Note: the PDK is modified. The flow below ran on IHP SG13G2 with a modified .lib file, in which the cells' delays, pin capacitances and power were randomly rescaled. The results are therefore not those of the original IHP SG13G2. The other PDK files (.lef, .gds, wire RC) are unchanged.

===== config.mk =====
export PLATFORM = ihp-sg13g2
export DESIGN_NAME = conv_window_gen
export DESIGN_NICKNAME = d
export VERILOG_FILES = /design/src/rtl/conv_window_gen_pkg.sv /design/src/rtl/conv_line_buffer.sv /design/src/rtl/conv_window_gen.sv
export SDC_FILE = /design/constraint.sdc
export NUM_CORES = 1
export LEC_CHECK = 0
export ABC_AREA = 1
export ABC_CLOCK_PERIOD_IN_PS = 1300
export BUFFER_PORTS_ARGS = -buffer_cell sg13g2_buf_2
export CAP_MARGIN = 0
export CELL_PAD_IN_SITES_DETAIL_PLACEMENT = 1
export CELL_PAD_IN_SITES_GLOBAL_PLACEMENT = 1
export CORE_MARGIN = 22
export CORE_UTILIZATION = 47
export DETAILED_ROUTE_END_ITERATION = 10
export LIB_FILES = /design/modified/sg13g2_stdcell_typ_1p20V_25C.lib
export PLACE_DENSITY = 0.9
export SETUP_SLACK_MARGIN = 0.4
export SLEW_MARGIN = 15
export SYNTH_ARGS = -nofsm -noshare
export SYNTH_HDL_FRONTEND = slang
export SYNTH_SLANG_ARGS = --single-unit

===== constraint.sdc =====
create_clock -name clk -period 1.3 [get_ports clk]
set_clock_uncertainty 0.2 [all_clocks]
set_input_delay 0.065 -clock clk [delete_from_list [all_inputs] [get_ports clk]]
set_output_delay 0.065 -clock clk [all_outputs]
set_load 0.005 [all_outputs]

===== src/rtl/conv_window_gen_pkg.sv =====
// Shared definitions for the KxK window generator and the MAC stage that consumes
// its packed window: default sizes, FSM encoding and the element bit-offset helper.
package conv_window_gen_pkg;

   localparam int DATA_SIZE_DEF = 8;
   localparam int K_DEF         = 5;

   typedef enum logic [1:0] {
      ST_IDLE = 2'd0,
      ST_FILL = 2'd1,
      ST_RUN  = 2'd2,
      ST_DONE = 2'd3
   } cwg_state_e;

   // MSB of element (i,j); element (0,0) sits at the top of the packed vector.
   function automatic int win_elem_msb(input int i, input int j, input int k,
                                       input int data_size);
      return data_size * (k * k - (i * k + j)) - 1;
   endfunction

endpackage


===== src/rtl/conv_line_buffer.sv =====
// One row of delay: a DEPTH-deep, WIDTH-wide shift line advanced by shift_en_i.
// Contents are never cleared; the generator refills them before any window uses them.
module conv_line_buffer #(
   parameter int DEPTH = 32,
   parameter int WIDTH = 8
) (
   input  logic             clk_i,
   input  logic             shift_en_i,
   input  logic [WIDTH-1:0] din_i,
   output logic [WIDTH-1:0] dout_o
);

   logic [DEPTH*WIDTH-1:0] sr_q;

   always_ff @(posedge clk_i) begin
      if (shift_en_i) begin
         sr_q <= {sr_q[DEPTH*WIDTH-WIDTH-1:0], din_i};
      end
   end

   assign dout_o = sr_q[DEPTH*WIDTH-1 -: WIDTH];

endmodule


===== src/rtl/conv_window_gen.sv =====
// Raster pixel stream to packed KxK windows for the MAC stage, valid/ready both sides.
// CONV_WINDOW_ZERO_PAD_EN selects "same" zero padding instead of "valid" convolution.
//
// state | meaning
// IDLE  | waiting for start, no input accepted
// FILL  | loading rows 0..K-2 into the line buffers, no windows yet
// RUN   | every accepted pixel at r>=K-1, c>=K-1 yields a window
// DONE  | input closed, waiting for the last window handshake
module conv_window_gen
   import conv_window_gen_pkg::*;
#(
   parameter int IMG_W     = 32,
   parameter int IMG_H     = 32,
   parameter int K         = K_DEF,
   parameter int DATA_SIZE = DATA_SIZE_DEF
) (
   input  logic                      clk,
   input  logic                      rst_n,
   input  logic                      start,
   input  logic [DATA_SIZE-1:0]      din,
   input  logic                      din_valid,
   output logic                      din_ready,
   output logic [DATA_SIZE*K*K-1:0]  win_data,
   output logic                      win_valid,
   input  logic                      win_ready,
   output logic                      busy,
   output logic                      frame_done
);

`ifdef CONV_WINDOW_ZERO_PAD_EN
   localparam int PAD = (K - 1) / 2;
   localparam int VW  = IMG_W + K - 1;
   localparam int VH  = IMG_H + K - 1;
`else
   localparam int VW  = IMG_W;
   localparam int VH  = IMG_H;
`endif
   localparam int CW = (VW > 1) ? $clog2(VW) : 1;
   localparam int RW = (VH > 1) ? $clog2(VH) : 1;
   localparam int WW = DATA_SIZE * K * K;

   localparam logic [CW-1:0] COL_LAST = CW'(VW - 1);
   localparam logic [RW-1:0] ROW_LAST = RW'(VH - 1);
   localparam logic [CW-1:0] COL_WIN  = CW'(K - 1);
   localparam logic [RW-1:0] ROW_WIN  = RW'(K - 1);

   cwg_state_e           state_q, state_d;
   logic [RW-1:0]        row_q, row_d;
   logic [CW-1:0]        col_q, col_d;
   logic                 win_valid_q, win_valid_d;
   logic                 frame_done_q, frame_done_d;
   logic [WW-1:0]        win_q, win_d;

   logic                 hold, active, is_pad, advance, at_last, win_new;
   logic [DATA_SIZE-1:0] sample;
   logic [DATA_SIZE-1:0] lb_in  [K-1];
   logic [DATA_SIZE-1:0] lb_out [K-1];
   logic [DATA_SIZE-1:0] tap    [K];

   assign busy   = (state_q != ST_IDLE);
   assign hold   = win_valid_q & ~win_ready;
   assign active = busy & (state_q != ST_DONE) & ~hold;

`ifdef CONV_WINDOW_ZERO_PAD_EN
   // Border positions of the virtual grid advance on their own with a zero pixel.
   assign is_pad = (row_q < RW'(PAD)) | (row_q >= RW'(IMG_H + PAD)) |
                   (col_q < CW'(PAD)) | (col_q >= CW'(IMG_W + PAD));
`else
   assign is_pad = 1'b0;
`endif

   assign din_ready = active & ~is_pad;
   assign advance   = active & (is_pad | din_valid);
   assign sample    = is_pad ? '0 : din;
   assign at_last   = (row_q == ROW_LAST) & (col_q == COL_LAST);
   assign win_new   = advance & (row_q >= ROW_WIN) & (col_q >= COL_WIN);

   // tap[K-1] is the current row, tap[0] the oldest buffered row.
   assign tap[K-1]  = sample;
   assign lb_in[0]  = sample;

   for (genvar g = 0; g < K - 1; g++) begin : g_lb
      if (g > 0) begin : g_chain
         assign lb_in[g] = lb_out[g-1];
      end
      assign tap[K-2-g] = lb_out[g];

      conv_line_buffer #(
         .DEPTH (VW),
         .WIDTH (DATA_SIZE)
      ) u_lb (
         .clk_i      (clk),
         .shift_en_i (advance),
         .din_i      (lb_in[g]),
         .dout_o     (lb_out[g])
      );
   end

   // The window register is kept directly in the MAC packing; columns shift left.
   for (genvar gi = 0; gi < K; gi++) begin : g_row
      for (genvar gj = 0; gj < K; gj++) begin : g_col
         localparam int MSB = win_elem_msb(gi, gj, K, DATA_SIZE);
         if (gj == K - 1) begin : g_in
            assign win_d[MSB -: DATA_SIZE] = tap[gi];
         end else begin : g_shift
            localparam int MSB_R = win_elem_msb(gi, gj + 1, K, DATA_SIZE);
            assign win_d[MSB -: DATA_SIZE] = win_q[MSB_R -: DATA_SIZE];
         end
      end
   end

   always_comb begin
      state_d      = state_q;
      row_d        = row_q;
      col_d        = col_q;
      win_valid_d  = win_valid_q;
      frame_done_d = 1'b0;

      if (win_new) begin
         win_valid_d = 1'b1;
      end else if (win_ready) begin
         win_valid_d = 1'b0;
      end

      if (advance) begin
         if (col_q == COL_LAST) begin
            col_d = '0;
            row_d = row_q + RW'(1);
         end else begin
            col_d = col_q + CW'(1);
         end
      end

      case (state_q)
         ST_IDLE: begin
            if (start) begin
               state_d = ST_FILL;
               row_d   = '0;
               col_d   = '0;
            end
         end
         ST_FILL: begin
            if (advance && (row_q == ROW_WIN) && (col_q == '0)) begin
               state_d = ST_RUN;
            end
         end
         ST_RUN: begin
            if (advance && at_last) begin
               state_d = ST_DONE;
            end
         end
         ST_DONE: begin
            if (win_valid_q && win_ready) begin
               state_d      = ST_IDLE;
               frame_done_d = 1'b1;
            end
         end
         default: state_d = ST_IDLE;
      endcase
   end

   always_ff @(posedge clk or negedge rst_n) begin
      if (!rst_n) begin
         state_q      <= ST_IDLE;
         row_q        <= '0;
         col_q        <= '0;
         win_valid_q  <= 1'b0;
         frame_done_q <= 1'b0;
         win_q        <= '0;
      end else begin
         state_q      <= state_d;
         row_q        <= row_d;
         col_q        <= col_d;
         win_valid_q  <= win_valid_d;
         frame_done_q <= frame_done_d;
         if (advance) begin
            win_q <= win_d;
         end
      end
   end

   assign win_data   = win_q;
   assign win_valid  = win_valid_q;
   assign frame_done = frame_done_q;

endmodule


===== ihp-sg13g2_excerpts/config.mk =====
# From ihp-sg13g2/config.mk (excerpt)
# A value set with ?= is a default, which the design's own settings replace.
export DONT_USE_CELLS += \
sg13g2_lgcp_1 \
sg13g2_sighold \
sg13g2_slgcp_1 \
sg13g2_dfrbp_2
export CORE_MARGIN ?= 17.5
export PLACE_DENSITY ?= 0.65
export MIN_ROUTING_LAYER    ?= Metal2
export MAX_ROUTING_LAYER    ?= Metal5

===== ihp-sg13g2_excerpts/tech.lef =====
# From ihp-sg13g2/lef/sg13g2_tech.lef (excerpt)
LAYER Metal1
  TYPE ROUTING ;
  DIRECTION HORIZONTAL ;
  PITCH 0.42 ;
  WIDTH 0.16 ;
END Metal1
LAYER Metal2
  TYPE ROUTING ;
  DIRECTION VERTICAL ;
  PITCH 0.48 ;
  WIDTH 0.20 ;
END Metal2
LAYER Metal3
  TYPE ROUTING ;
  DIRECTION HORIZONTAL ;
  PITCH 0.42 ;
  WIDTH 0.20 ;
END Metal3
LAYER Metal4
  TYPE ROUTING ;
  DIRECTION VERTICAL ;
  PITCH 0.48 ;
  WIDTH 0.20 ;
END Metal4
LAYER Metal5
  TYPE ROUTING ;
  DIRECTION HORIZONTAL ;
  PITCH 0.42 ;
  WIDTH 0.20 ;
END Metal5
# From ihp-sg13g2/lef/sg13g2_stdcell.lef (excerpt)
SITE CoreSite
  CLASS CORE ;
  SIZE 0.48 BY 3.78 ;
END CoreSite

===== ihp-sg13g2_excerpts/setRC.tcl =====
# From ihp-sg13g2/setRC.tcl (excerpt)
# Resistance in kohm and capacitance in pF, per um of wire. Final timing uses extracted values instead.
set_layer_rc -layer Metal2 -resistance 2.53519E-03 -capacitance 1.69121E-04
set_layer_rc -layer Metal3 -resistance 1.54329E-03 -capacitance 1.82832E-04
set_layer_rc -layer Metal4 -resistance 6.31424E-04 -capacitance 1.66454E-04
set_layer_rc -layer Metal5 -resistance 6.84051E-04 -capacitance 8.57431E-05
set_wire_rc -signal -resistance 2.07259E-03 -capacitance 1.73072E-04
set_wire_rc -clock -resistance 2.48603E-03 -capacitance 1.44812E-04

===== ihp-sg13g2_excerpts/modified/cells.lib =====
/* modified .lib (not the original values) */
/* An excerpt, not the whole library; the values are the modified ones that the flow read. It holds,
   for a selection of cell families, the type with the most instances after synthesis. Some cells of
   the worst setup path after synthesis are included. Delay tables are given for some arcs of that
   path, cut to the rows and columns near its slews and loads. Further tables are examples, with
   their first few index points only. Everything else is left out. */
/* /design/modified/sg13g2_stdcell_typ_1p20V_25C.lib (modified) */
library (sg13g2_stdcell_typ_1p20V_25C) {
  delay_model : table_lookup;
  capacitive_load_unit (1,pf);
  leakage_power_unit : "1pW";
  time_unit : "1ns";
  voltage_unit : "1V";
  input_threshold_pct_fall : 50;
  input_threshold_pct_rise : 50;
  nom_voltage : 1.2;
  output_threshold_pct_fall : 50;
  output_threshold_pct_rise : 50;
  slew_lower_threshold_pct_fall : 20;
  slew_lower_threshold_pct_rise : 20;
  slew_upper_threshold_pct_fall : 80;
  slew_upper_threshold_pct_rise : 80;
  power_lut_template (POWER_7x7ds1) {
    variable_1 : input_transition_time;
    variable_2 : total_output_net_capacitance;
  }
  lu_table_template (TIMING_DELAY_7x7ds1) {
    variable_1 : input_net_transition;
    variable_2 : total_output_net_capacitance;
  }
  power_lut_template (passive_POWER_7x1ds1) {
    variable_1 : input_transition_time;
  }
  cell (sg13g2_a21oi_1) {
    area : 9.072;
    cell_leakage_power : 74.41;
    pin (Y) {
      direction : "output";
      function : "!((A1*A2)+B1)";
      timing () {
        related_pin : "A1";
        timing_sense : negative_unate;
        timing_type : combinational;
        cell_rise (TIMING_DELAY_7x7ds1) {
          index_1 ("0.0186, 0.0966, 0.174");
          index_2 ("0.001, 0.0234, 0.039");
          values ( \
            "0.0394046, 0.150111, 0.225738", \
            "0.0610242, 0.177376, 0.25336", \
            "0.0728587, 0.2003, 0.27725" \
          );
        }
      }
    }
    pin (A1) {
      direction : "input";
      capacitance : 0.00340573;
      rise_capacitance : 0.00337409;
      fall_capacitance : 0.00343737;
    }
    pin (A2) {
      direction : "input";
      capacitance : 0.00344592;
      rise_capacitance : 0.00349828;
      fall_capacitance : 0.00339357;
    }
    pin (B1) {
      direction : "input";
      capacitance : 0.00325247;
      rise_capacitance : 0.00333214;
      fall_capacitance : 0.0031728;
    }
  }
  cell (sg13g2_buf_1) {
    area : 7.2576;
    cell_leakage_power : 124.658;
    pin (X) {
      direction : "output";
      function : "A";
      internal_power () {
        related_pin : "A";
        rise_power (POWER_7x7ds1) {
          index_1 ("0.0186, 0.0966");
          index_2 ("0.001, 0.0234");
          values ( \
            "0.00514298, 0.00551198", \
            "0.00489874, 0.0052012" \
          );
        }
      }
    }
    pin (A) {
      direction : "input";
      capacitance : 0.00251236;
      rise_capacitance : 0.00254493;
      fall_capacitance : 0.0024798;
    }
  }
  cell (sg13g2_buf_4) {
    area : 14.5152;
    pin (X) {
      direction : "output";
      function : "A";
      timing () {
        related_pin : "A";
        timing_sense : positive_unate;
        timing_type : combinational;
        cell_fall (TIMING_DELAY_7x7ds1) {
          index_1 ("0.0186, 0.0966, 0.174");
          index_2 ("0.001, 0.0936, 0.156");
          values ( \
            "0.0537024, 0.108916, 0.139371", \
            "0.0858668, 0.141947, 0.172537", \
            "0.107091, 0.164966, 0.195529" \
          );
        }
      }
    }
    pin (A) {
      direction : "input";
      capacitance : 0.00410939;
      rise_capacitance : 0.00428371;
      fall_capacitance : 0.00393507;
    }
  }
  cell (sg13g2_dfrbpq_1) {
    area : 48.9888;
    cell_leakage_power : 469.675;
    pin (Q) {
      direction : "output";
      function : "IQ";
      timing () {
        related_pin : "CLK";
        timing_sense : non_unate;
        timing_type : rising_edge;
        cell_rise (TIMING_DELAY_7x7ds1) {
          index_1 ("0.0186, 0.0966");
          index_2 ("0.001, 0.0234");
          values ( \
            "0.137555, 0.194969", \
            "0.170617, 0.228538" \
          );
        }
      }
    }
    pin (CLK) {
      direction : "input";
      capacitance : 0.00243732;
      rise_capacitance : 0.00261303;
      fall_capacitance : 0.00223232;
      internal_power () {
        rise_power (passive_POWER_7x1ds1) {
          index_1 ("0.0186, 0.0966, 0.174");
          values ( \
            "0.00806416, 0.00778216, 0.00780144" \
          );
        }
      }
    }
    pin (D) {
      direction : "input";
      capacitance : 0.00124927;
      rise_capacitance : 0.00124039;
      fall_capacitance : 0.00125815;
    }
    pin (RESET_B) {
      direction : "input";
      capacitance : 0.00447626;
      rise_capacitance : 0.004485;
      fall_capacitance : 0.00446897;
    }
    ff (IQ,IQN) {
      clear : "RESET_B'";
      clocked_on : "CLK";
      next_state : "D";
    }
  }
  cell (sg13g2_inv_1) {
    area : 5.4432;
    cell_leakage_power : 47.2524;
    pin (Y) {
      direction : "output";
      function : "!(A)";
      timing () {
        related_pin : "A";
        timing_sense : negative_unate;
        timing_type : combinational;
        cell_rise (TIMING_DELAY_7x7ds1) {
          index_1 ("0.0186, 0.0966");
          index_2 ("0.001, 0.0234, 0.039");
          values ( \
            "0.0213873, 0.0882928, 0.133262", \
            "0.0414267, 0.132474, 0.179236" \
          );
        }
      }
    }
    pin (A) {
      direction : "input";
      capacitance : 0.00358431;
      rise_capacitance : 0.003649;
      fall_capacitance : 0.00351964;
    }
  }
  cell (sg13g2_mux2_1) {
    area : 18.144;
    cell_leakage_power : 201.998;
    pin (X) {
      direction : "output";
      function : "(!S*A0)+(S*A1)";
      timing () {
        related_pin : "A0";
        timing_sense : positive_unate;
        timing_type : combinational;
        cell_rise (TIMING_DELAY_7x7ds1) {
          index_1 ("0.0186, 0.0966");
          index_2 ("0.001, 0.0234, 0.039");
          values ( \
            "0.0839835, 0.159055, 0.206242", \
            "0.121735, 0.19716, 0.24445" \
          );
        }
      }
      internal_power () {
        related_pin : "S";
        rise_power (POWER_7x7ds1) {
          index_1 ("0.0186, 0.0966");
          index_2 ("0.001, 0.0234, 0.039");
          values ( \
            "0.00608144, 0.00633644, 0.00635486", \
            "0.00602024, 0.00626231, 0.00630144" \
          );
        }
      }
    }
    pin (A0) {
      direction : "input";
      capacitance : 0.00255811;
      rise_capacitance : 0.00259717;
      fall_capacitance : 0.00251903;
    }
    pin (A1) {
      direction : "input";
      capacitance : 0.00265384;
      rise_capacitance : 0.00269275;
      fall_capacitance : 0.00261493;
    }
    pin (S) {
      direction : "input";
      capacitance : 0.00464629;
      rise_capacitance : 0.00468886;
      fall_capacitance : 0.00460371;
    }
  }
  cell (sg13g2_nand2_1) {
    area : 7.2576;
    cell_leakage_power : 64.184;
    pin (Y) {
      direction : "output";
      function : "!(A*B)";
    }
    pin (A) {
      direction : "input";
      capacitance : 0.00251076;
      rise_capacitance : 0.00254705;
      fall_capacitance : 0.00247447;
    }
    pin (B) {
      direction : "input";
      capacitance : 0.00259096;
      rise_capacitance : 0.00269355;
      fall_capacitance : 0.00248837;
    }
  }
  cell (sg13g2_nand4_1) {
    area : 10.8864;
    pin (Y) {
      direction : "output";
      function : "!(A*B*C*D)";
      timing () {
        related_pin : "A";
        timing_sense : negative_unate;
        timing_type : combinational;
        cell_fall (TIMING_DELAY_7x7ds1) {
          index_1 ("0.0186, 0.0966");
          index_2 ("0.001, 0.0234, 0.039");
          values ( \
            "0.058285, 0.240934, 0.365889", \
            "0.0849495, 0.274891, 0.400314" \
          );
        }
      }
    }
    pin (A) {
      direction : "input";
      capacitance : 0.0024978;
      rise_capacitance : 0.00252515;
      fall_capacitance : 0.00247043;
    }
    pin (B) {
      direction : "input";
      capacitance : 0.002619;
      rise_capacitance : 0.00270307;
      fall_capacitance : 0.00253491;
    }
    pin (C) {
      direction : "input";
      capacitance : 0.00263529;
      rise_capacitance : 0.00273043;
      fall_capacitance : 0.00254016;
    }
    pin (D) {
      direction : "input";
      capacitance : 0.00260943;
      rise_capacitance : 0.0027155;
      fall_capacitance : 0.00250336;
    }
  }
  cell (sg13g2_nor2_1) {
    area : 7.2576;
    cell_leakage_power : 70.485;
    pin (Y) {
      direction : "output";
      function : "!(A+B)";
    }
    pin (A) {
      direction : "input";
      capacitance : 0.00288865;
      rise_capacitance : 0.00286157;
      fall_capacitance : 0.00291572;
    }
    pin (B) {
      direction : "input";
      capacitance : 0.00277311;
      rise_capacitance : 0.00284313;
      fall_capacitance : 0.00270307;
    }
  }
  cell (sg13g2_nor3_2) {
    area : 16.3296;
    pin (Y) {
      direction : "output";
      function : "!(A+B+C)";
      timing () {
        related_pin : "C";
        timing_sense : negative_unate;
        timing_type : combinational;
        cell_rise (TIMING_DELAY_7x7ds1) {
          index_1 ("0.0186, 0.0966");
          index_2 ("0.001, 0.0468");
          values ( \
            "0.0425941, 0.233244", \
            "0.0639652, 0.260212" \
          );
        }
      }
    }
    pin (A) {
      direction : "input";
      capacitance : 0.00547171;
      rise_capacitance : 0.00540921;
      fall_capacitance : 0.0055342;
    }
    pin (B) {
      direction : "input";
      capacitance : 0.00546421;
      rise_capacitance : 0.00546264;
      fall_capacitance : 0.00546577;
    }
    pin (C) {
      direction : "input";
      capacitance : 0.00529326;
      rise_capacitance : 0.00545599;
      fall_capacitance : 0.00513051;
    }
  }
  cell (sg13g2_o21ai_1) {
    area : 9.072;
    cell_leakage_power : 150.702;
    pin (Y) {
      direction : "output";
      function : "!((A1+A2)*B1)";
      timing () {
        related_pin : "A2";
        timing_sense : negative_unate;
        timing_type : combinational;
        cell_fall (TIMING_DELAY_7x7ds1) {
          index_1 ("0.0186, 0.0966, 0.174");
          index_2 ("0.001, 0.0234, 0.039");
          values ( \
            "0.0267392, 0.0908976, 0.134545", \
            "0.0425446, 0.114744, 0.158955", \
            "0.0511845, 0.134403, 0.18071" \
          );
        }
      }
    }
    pin (A1) {
      direction : "input";
      capacitance : 0.00320297;
      rise_capacitance : 0.00329097;
      fall_capacitance : 0.00311497;
    }
    pin (A2) {
      direction : "input";
      capacitance : 0.00317357;
      rise_capacitance : 0.00335116;
      fall_capacitance : 0.00299598;
    }
    pin (B1) {
      direction : "input";
      capacitance : 0.00304915;
      rise_capacitance : 0.00313464;
      fall_capacitance : 0.00296366;
    }
  }
  cell (sg13g2_tiehi) {
    area : 7.2576;
    cell_leakage_power : 61.5501;
    pin (L_HI) {
      direction : "output";
      function : "1";
    }
  }
  cell (sg13g2_xnor2_1) {
    area : 14.5152;
    cell_leakage_power : 122.703;
    pin (Y) {
      direction : "output";
      function : "!(A^B)";
      timing () {
        related_pin : "A";
        timing_sense : non_unate;
        timing_type : combinational;
        cell_fall (TIMING_DELAY_7x7ds1) {
          index_1 ("0.0186, 0.0966");
          index_2 ("0.001, 0.0234");
          values ( \
            "0.0368179, 0.109216", \
            "0.0586389, 0.137205" \
          );
        }
      }
    }
    pin (A) {
      direction : "input";
      capacitance : 0.00624019;
      rise_capacitance : 0.00627703;
      fall_capacitance : 0.00620335;
    }
    pin (B) {
      direction : "input";
      capacitance : 0.00564802;
      rise_capacitance : 0.00567167;
      fall_capacitance : 0.00562438;
    }
  }
}

The following results are with the modified .lib, not the original.
# Word level (Yosys, flattened, before mapping)
# Index checks and enable logic that the tools add are counted.
word_totals:
  romBits: 0
  mem_bits_rw: 0
  latch_bits: 0
  ff_bits: 1238
  n_memories: 0
  wordCells: 60
  output_inout_bits: 204
  in_bits: 13
op_classes:
  n_lt_le_gt_ge: 2
  bitwise_logic: 9
  reduce_logical: 9
  eq_ne: 11
  shift: 0
  add_sub_neg: 2
  n_mul: 0
  div_mod_pow: 0
  muxes: 17
op_table:
  columns: ["cell", "count"]
  rows:
  - ["5-bit 2-to-1 mux", 8]
  - ["5-bit by 1-bit adder with 5-bit output, second input constant", 2]
  - ["5-bit == test, second input constant", 2]
  - ["5-bit by 3-bit greater-or-equal comparator with 1-bit output, second input constant", 2]
  - ["2-bit != test, second input constant", 5]
  - ["2-bit 2-to-1 mux", 4]
  - ["2-bit one-hot mux with 4 select lines", 1]
  - ["1-bit AND", 7]
  - ["5-bit by 3-bit == test with 1-bit output, second input constant", 1]
  - ["5-bit logical NOT", 1]
  - ["2-bit == test, second input constant", 2]
  - ["1-bit logical AND", 4]
  - ["1-bit 2-to-1 mux", 4]
  - ["4-bit AND reduction", 1]
  - ["2-bit nonzero test", 2]
  - ["2-bit by 1-bit == test with 1-bit output, second input constant", 1]
  - ["2-bit logical NOT", 1]
  - ["1-bit inverter", 2]

# Depth between registers and ports, before layout
logic_depth:
  ltp_word: 9
  mapped_depth: 13
  ltp_nobuf: 10

# Hierarchy
# A second synthesis with hierarchy kept.
unflattened:
  hier_cells: 4902
  hier_area_um2: 93414.4
by_module_without_submodules:
  columns: ["module", "cells_per_inst", "n_inst", "seq_area_each_um2", "area_each_um2"]
  rows:
  - ["conv_line_buffer", 1090, 4, 12541.1, 19622.7]
  - ["conv_window_gen", 542, 1, 10483.6, 14923.4]

# Worst setup path before layout
# No wires, ideal clock.
synth_path:
  kind: "reg2reg"
  startpoint: "register state_q[0]"
  endpoint: "register row_q[4]"
  t_arrival_ns: 1.058
  setup_ns: 0.103
  stages_incl_launch_ff: 14
  period_less_slack_ns: 1.361
  n_path_buf: 4
  path_slack_ns: -0.061
  required_time_ns: 0.997
  cell_sequence: "dfrbpq_1 -> buf_4 -> xnor2_1 -> nor3_2 -> buf_4 -> nand4_1 -> buf_4 -> nor3_2 -> nand3_1 -> buf_2 -> nor3_2 -> o21ai_1 -> inv_1 -> nor2_1"
synth_via:
  elab_chain_len: 7
  word_cells_on_any_way: 9
  cone_classes: "eq/ne: 1; mux: 3; bitwise: 3; reduce/logical: 2"
synth_rtl:
  columns: ["item", "line", "text"]
  rows:
  - ["start, declared", "conv_window_gen.sv:47", "cwg_state_e state_q, state_d;"]
  - ["start signal, assigned", "conv_window_gen.sv:171", "state_q <= state_d;"]
  - ["2-bit != test / 2-bit nonzero test (equally long branches)", "conv_window_gen.sv:62, conv_window_gen.sv:60", null]
  - ["1-bit AND (2 in a row)", "conv_window_gen.sv:62", "assign active = busy & (state_q != ST_DONE) & ~hold;"]
  - ["1-bit AND", "conv_window_gen.sv:73", "assign advance = active & (is_pad | din_valid);"]
  - ["5-bit 2-to-1 mux", "conv_window_gen.sv:125", "if (advance) begin"]
  - ["5-bit 2-to-1 mux", "conv_window_gen.sv:136", "if (start) begin"]
  - ["5-bit 2-to-1 mux (*)", "conv_window_gen.sv:134", "case (state_q)"]
  - ["net row_d[4]", "conv_window_gen.sv:48", "logic [RW-1:0] row_q, row_d;"]
  - ["end signal, assigned", "conv_window_gen.sv:172", "row_q <= row_d;"]
  - ["end, declared", "conv_window_gen.sv:48", null]
# The timed path passes the listed nets; every way through them passes the cells marked *.
# A chain may end at the register's enable or synchronous reset.

# Worst setup path in the final report
layout_path:
  startpoint: "register win_valid_q (netlist: win_valid)"
  endpoint: "register state_q[0]"
layout_via:
  elab_chain_len: 8
  word_cells_on_any_way: 12
  cone_classes: "eq/ne: 3; bitwise: 4; reduce/logical: 5"
layout_rtl:
  columns: ["item", "line", "text"]
  rows:
  - ["start, declared", "conv_window_gen.sv:50", "logic win_valid_q, win_valid_d;"]
  - ["start signal, assigned", "conv_window_gen.sv:174", "win_valid_q <= win_valid_d;"]
  - ["1-bit AND", "conv_window_gen.sv:61", "assign hold = win_valid_q & ~win_ready;"]
  - ["1-bit inverter", "conv_window_gen.sv:62", null]
  - ["1-bit AND", "conv_window_gen.sv:62", null]
  - ["1-bit AND", "conv_window_gen.sv:73", null]
  - ["1-bit logical AND (2 in a row)", "conv_window_gen.sv:143", "if (advance && (row_q == ROW_WIN) && (col_q == '0)) begin"]
  - ["2-bit != test (no source line)", null, null]
  - ["4-bit AND reduction (no source line) (*)", null, null]
# Every way passes the cells marked *; elsewhere a longest branch is shown, timed or not.

# Use of the excerpt's cells after synthesis
synth_cell_usage:
  columns: ["cell_type", "count", "total_area_um2"]
  rows:
  - ["dfrbpq_1", 1238, 60648.1]
  - ["mux2_1", 1056, 19160.1]
  - ["buf_1", 153, 1110.4]
  - ["inv_1", 103, 560.6]
  - ["nor2_1", 98, 711.2]
  - ["o21ai_1", 97, 880.0]
  - ["a21oi_1", 87, 789.3]
  - ["nand2_1", 60, 435.5]
  - ["nor3_2", 3, 49.0]
  - ["buf_4", 3, 43.5]
  - ["xnor2_1", 1, 14.5]
  - ["nand4_1", 1, 10.9]
  - ["tiehi", 1, 7.3]
  - ["types not in the excerpt (6)", 14, 128.8]
  - ["all cells", 2915, 84549.2]

# Cell delays on the worst setup path before layout
# No wires, ideal clock.
synth_path_start:
  kind: "reg2reg"
  launch_clk_at_ns: 0.0000
synth_arcs:
  columns: ["cell_type", "pins", "edges", "input_slew_ns", "output_load_pF", "cell_delay_ns"]
  rows:
  - ["dfrbpq_1", "CLK->Q", "rise->rise", 0.0000, 0.0043, 0.1381]
  - ["buf_4", "A->X", "rise->rise", 0.0262, 0.0182, 0.0765]
  - ["xnor2_1", "A->Y", "rise->fall", 0.0307, 0.0071, 0.0600]
  - ["nor3_2", "C->Y", "fall->rise", 0.0474, 0.0043, 0.0643]
  - ["buf_4", "A->X", "rise->rise", 0.0623, 0.0197, 0.0943]
  - ["nand4_1", "A->Y", "rise->fall", 0.0331, 0.0039, 0.0874]
  - ["buf_4", "A->X", "fall->fall", 0.0856, 0.0167, 0.0908]
  - ["nor3_2", "C->Y", "fall->rise", 0.0258, 0.0113, 0.0875]
  - ["nand3_1", "A->Y", "rise->fall", 0.0993, 0.0029, 0.0839]
  - ["buf_2", "A->X", "fall->fall", 0.0638, 0.0114, 0.0827]
  - ["nor3_2", "C->Y", "fall->rise", 0.0276, 0.0091, 0.0787]
  - ["o21ai_1", "A2->Y", "rise->fall", 0.0863, 0.0065, 0.0580]
  - ["inv_1", "A->Y", "fall->rise", 0.0401, 0.0028, 0.0330]
  - ["nor2_1", "B->Y", "rise->fall", 0.0253, 0.0013, 0.0224]
synth_capture:
  t_arrival_ns: 1.0576
  required_time_ns: 0.9970
  path_slack_ns: -0.0607

The following results are with the modified .lib, not the original.
==> impl_metrics.tcl <==
set metrics [dict create \
    pwr-share-seq_pct 50.1 \
    multiInputGateArea_um2 22540 \
    vdd_drop_max_uv 15100 \
    h-tree-depth 5 \
    fin_nets 4734 \
    die_w_um 468.1 \
    combPwrFrac_pct 13.9 \
    metal4_usage_pct 0.6253 \
    finalNonFillerCells 4725 \
    rsz0062_at_grt "true" \
    grt-ovfl-total 0 \
    p_sw_uw 24050 \
    routed_via_density 6.782 \
    ant_nets 0 \
    io-pin-count 217 \
    cts_tree "built" \
    fin_total_pwr_uw 96320 \
    post-route-util_pct 64.03 \
    crit_path_end_kind "flop" \
    drive_gt1_share_pct 18.96 \
    setup_viol 899 \
    synth_seq_cells 1238 \
    grt_max_degree 17 \
    cts-buffers-inserted 204 \
    area_growth_pct 35.88 \
    max_stage_delay_ns 0.17 \
    startpoint_type "flop" \
    status "finished with violations" \
    taps 0 \
    rr_startpoint "win_valid" \
    drtIter0Drc 2601 \
    dieArea_um2 219200 \
    layout_common_cells "1235 x dfrbpq_1, 1042 x mux2_1, 1024 x tiehi" \
    io_buffers 216 \
    crit_fanout 6 \
    min_period_ns 1.594 \
    fin_ws_ns -0.2939 \
    hold_violations 0 \
    root_buffer "buf_16" \
    fillerInstances 9103 \
    worstPathCellList "inv_2 > nor2_2 > nor3_2 > buf_8 > buf_2 > inv_2 > nor4_2 > a21oi_2 > nand2_1 > o21ai_1 > nand2b_1 > o21ai_1" \
    seq_area_frac_synth_pct 71.73 \
    use_metal2_pct 33.27 \
    drv_fanout 1 \
    slew_violations 0 \
    post-place-ws_ns -0.3820 \
    clk_pin_slew_ns 0.02 \
    startpoint "win_valid" \
    metal3_usage_pct 13.48 \
    switching_share_pct 24.96 \
    cap_violations 0 \
    antenna_cells 0 \
    max_freq_mhz 627.4 \
    slowest_stage "dfrbpq_2" \
    worstRegToRegCells 12 \
    antenna_found_initial 3 \
    gp_congestion 0.5482 \
    clk_latency_ns 0.37 \
    grt_pass1_wl_mm 284.8 \
    whs_ns 0.01997 \
    drc 0 \
    final_common_cell "dfrbpq_1" \
    cp.required_ns 1.35 \
    synth_cells 2915 \
    power_leakage_uw 4.834 \
    worst_slew_pin_slew_ns 0.2662 \
    power_density_nw_per_um2 838.4 \
    place_inst 4369 \
    mappedNetlistArea_um2 84550 \
    core-area_um2 179400 \
    clockPowerShare_pct 36.0 \
    wl_per_cell_um 49.32 \
    yosysWarnings 1 \
    internal-power_uw 72270 \
    avgSynthCellArea_um2 29.00 \
    grt_usage_pct 11.32 \
    min-delay-start "din_valid" \
    dp_hpwl_mm 96.39 \
    min_delay_path_depth 8 \
    seqCellArea_um2 60650 \
    cts_buffer_depth 4 \
    cp.arrival_ns 1.65 \
    ys_types 19 \
    detail_route.wirelength_mm 233.0 \
    violations "max-fanout violations, negative setup slack" \
    die_h_um 468.1 \
    path_class "reg2reg" \
    relSlewSlack_pct 89.39 \
    via_count 32045 \
    hold_class "in2reg" \
    rows 112 \
    cts_sinks 1238 \
    top_usage_layer "Metal2" \
    drt-pass1-iter-count 5 \
    finalCritPeriodShare_pct 122.6 \
    floorplan.initialDensity_pct 47.12 \
    grt_pass1_vias 31611 \
]
-- power by group through the flow --
stage / combinational (uW) / sequential (uW) / clock [uW]
final: 13400 / 48300 / 34600
after global routing: 14100 / 48700 / 35800
after CTS: 10600 / 47700 / 33200
after detailed placement: 9260 / 47600 / 0
after global placement: 8740 / 47200 / 0
after floorplan: 4700 / 46300 / 0
-- layer usage --
layer   wire [um]  part of all wire (%)
Metal5          0                     0
Metal2     143100                    61
Metal3      74270                    32
Metal4      15620                   6.7
-- cell type report --
type                            instances  share of cell area, %
Multi-Input combinational cell       1414                  19.62
Tie cell                             1024                  6.469
Clock buffer                          210                  8.265
Timing Repair Buffer                  736                  12.36
Inverter                              103                 0.4959
Sequential cell                      1238                  52.79
-- worst max-delay path: cells and delay by family, from the launching register on --
kind	cells	cell delay [ns]
AO/OA/AOI/OAI	3	0.27
buffers and inverters	4	0.28
flip-flops	1	0.17
AND/OR/NAND/NOR	5	0.54
-- per-stage QoR --
step | cell area, um2 | setup TNS, ns
final | 114900 | -37.94
after global routing | 114900 | -125.88
after CTS | 109400 | -30.15
after global placement | 97540 | -8.696
after detailed placement | 97640 | -42.00
after floorplan | 92250 | -18.23
-- state kept, by name, indices dropped and copies added (netlist names) --
| register | cells |
|---|---|
| col_q | 5 |
| frame_done | 1 |
| g_lb.u_lb.sr_q | 1024 |
| row_q | 5 |
| state_q | 2 |
| win_data | 200 |
| win_valid | 1 |
-- repair_timing --
item                       in CTS  in global routing
pin swaps                       5                  8
resized for setup             212                444
setup endpoints to repair    1441               1494
hold buffers                   18                  1
hold endpoints to repair       96                 11
setup buffers                  29                 98
-- logic make-up after synthesis --
group | after synthesis | share of synthesized area [%]
DFF | 1238 | 71.73
muxes | 1056 | 22.66
buffers and inverters | 262 | 2.060
AOI/OAI and AO/OA | 184 | 1.974
and+or+nand+nor | 173 | 1.547
xor gates and xnor gates | 1 | 0.01717
other | 1 | 0.008584
-- path summary, 6_finish.rpt --
| path | endpoint | slack (ns) |
|---|---|---|
| min reg2reg | win_data[126] | 0.06 |
| min in group asynchronous | win_data[158] | 0.13 |
| max reg2reg | state_q[0] | -0.29 |
| max in group asynchronous | win_data[5] | 0.28 |
| max | state_q[0] | -0.29 |
| min | col_q[0] | 0.02 |
-- synth_stat cells --
| cell type | count | area, um2 |
|---|---|---|
| xnor2_1 | 1 | 14.52 |
| mux2_1 | 1056 | 19160 |
| nor3_2 | 3 | 48.99 |
| a21oi_1 | 87 | 789.3 |
| tiehi | 1 | 7.258 |
| nor2b_1 | 4 | 36.29 |
| o21ai_1 | 97 | 880.0 |
| buf_4 | 3 | 43.55 |
| nor3_1 | 1 | 9.072 |
| nand4_1 | 1 | 10.89 |
| nand3_1 | 3 | 27.22 |
| buf_1 | 153 | 1110 |
| nor4_1 | 1 | 10.89 |
| buf_2 | 3 | 27.22 |
| inv_1 | 103 | 560.6 |
| dfrbpq_1 | 1238 | 60650 |
| nand2_1 | 60 | 435.5 |
| nor2_1 | 98 | 711.2 |
| nand2b_1 | 2 | 18.14 |
(Power assumes the default switching activity.)
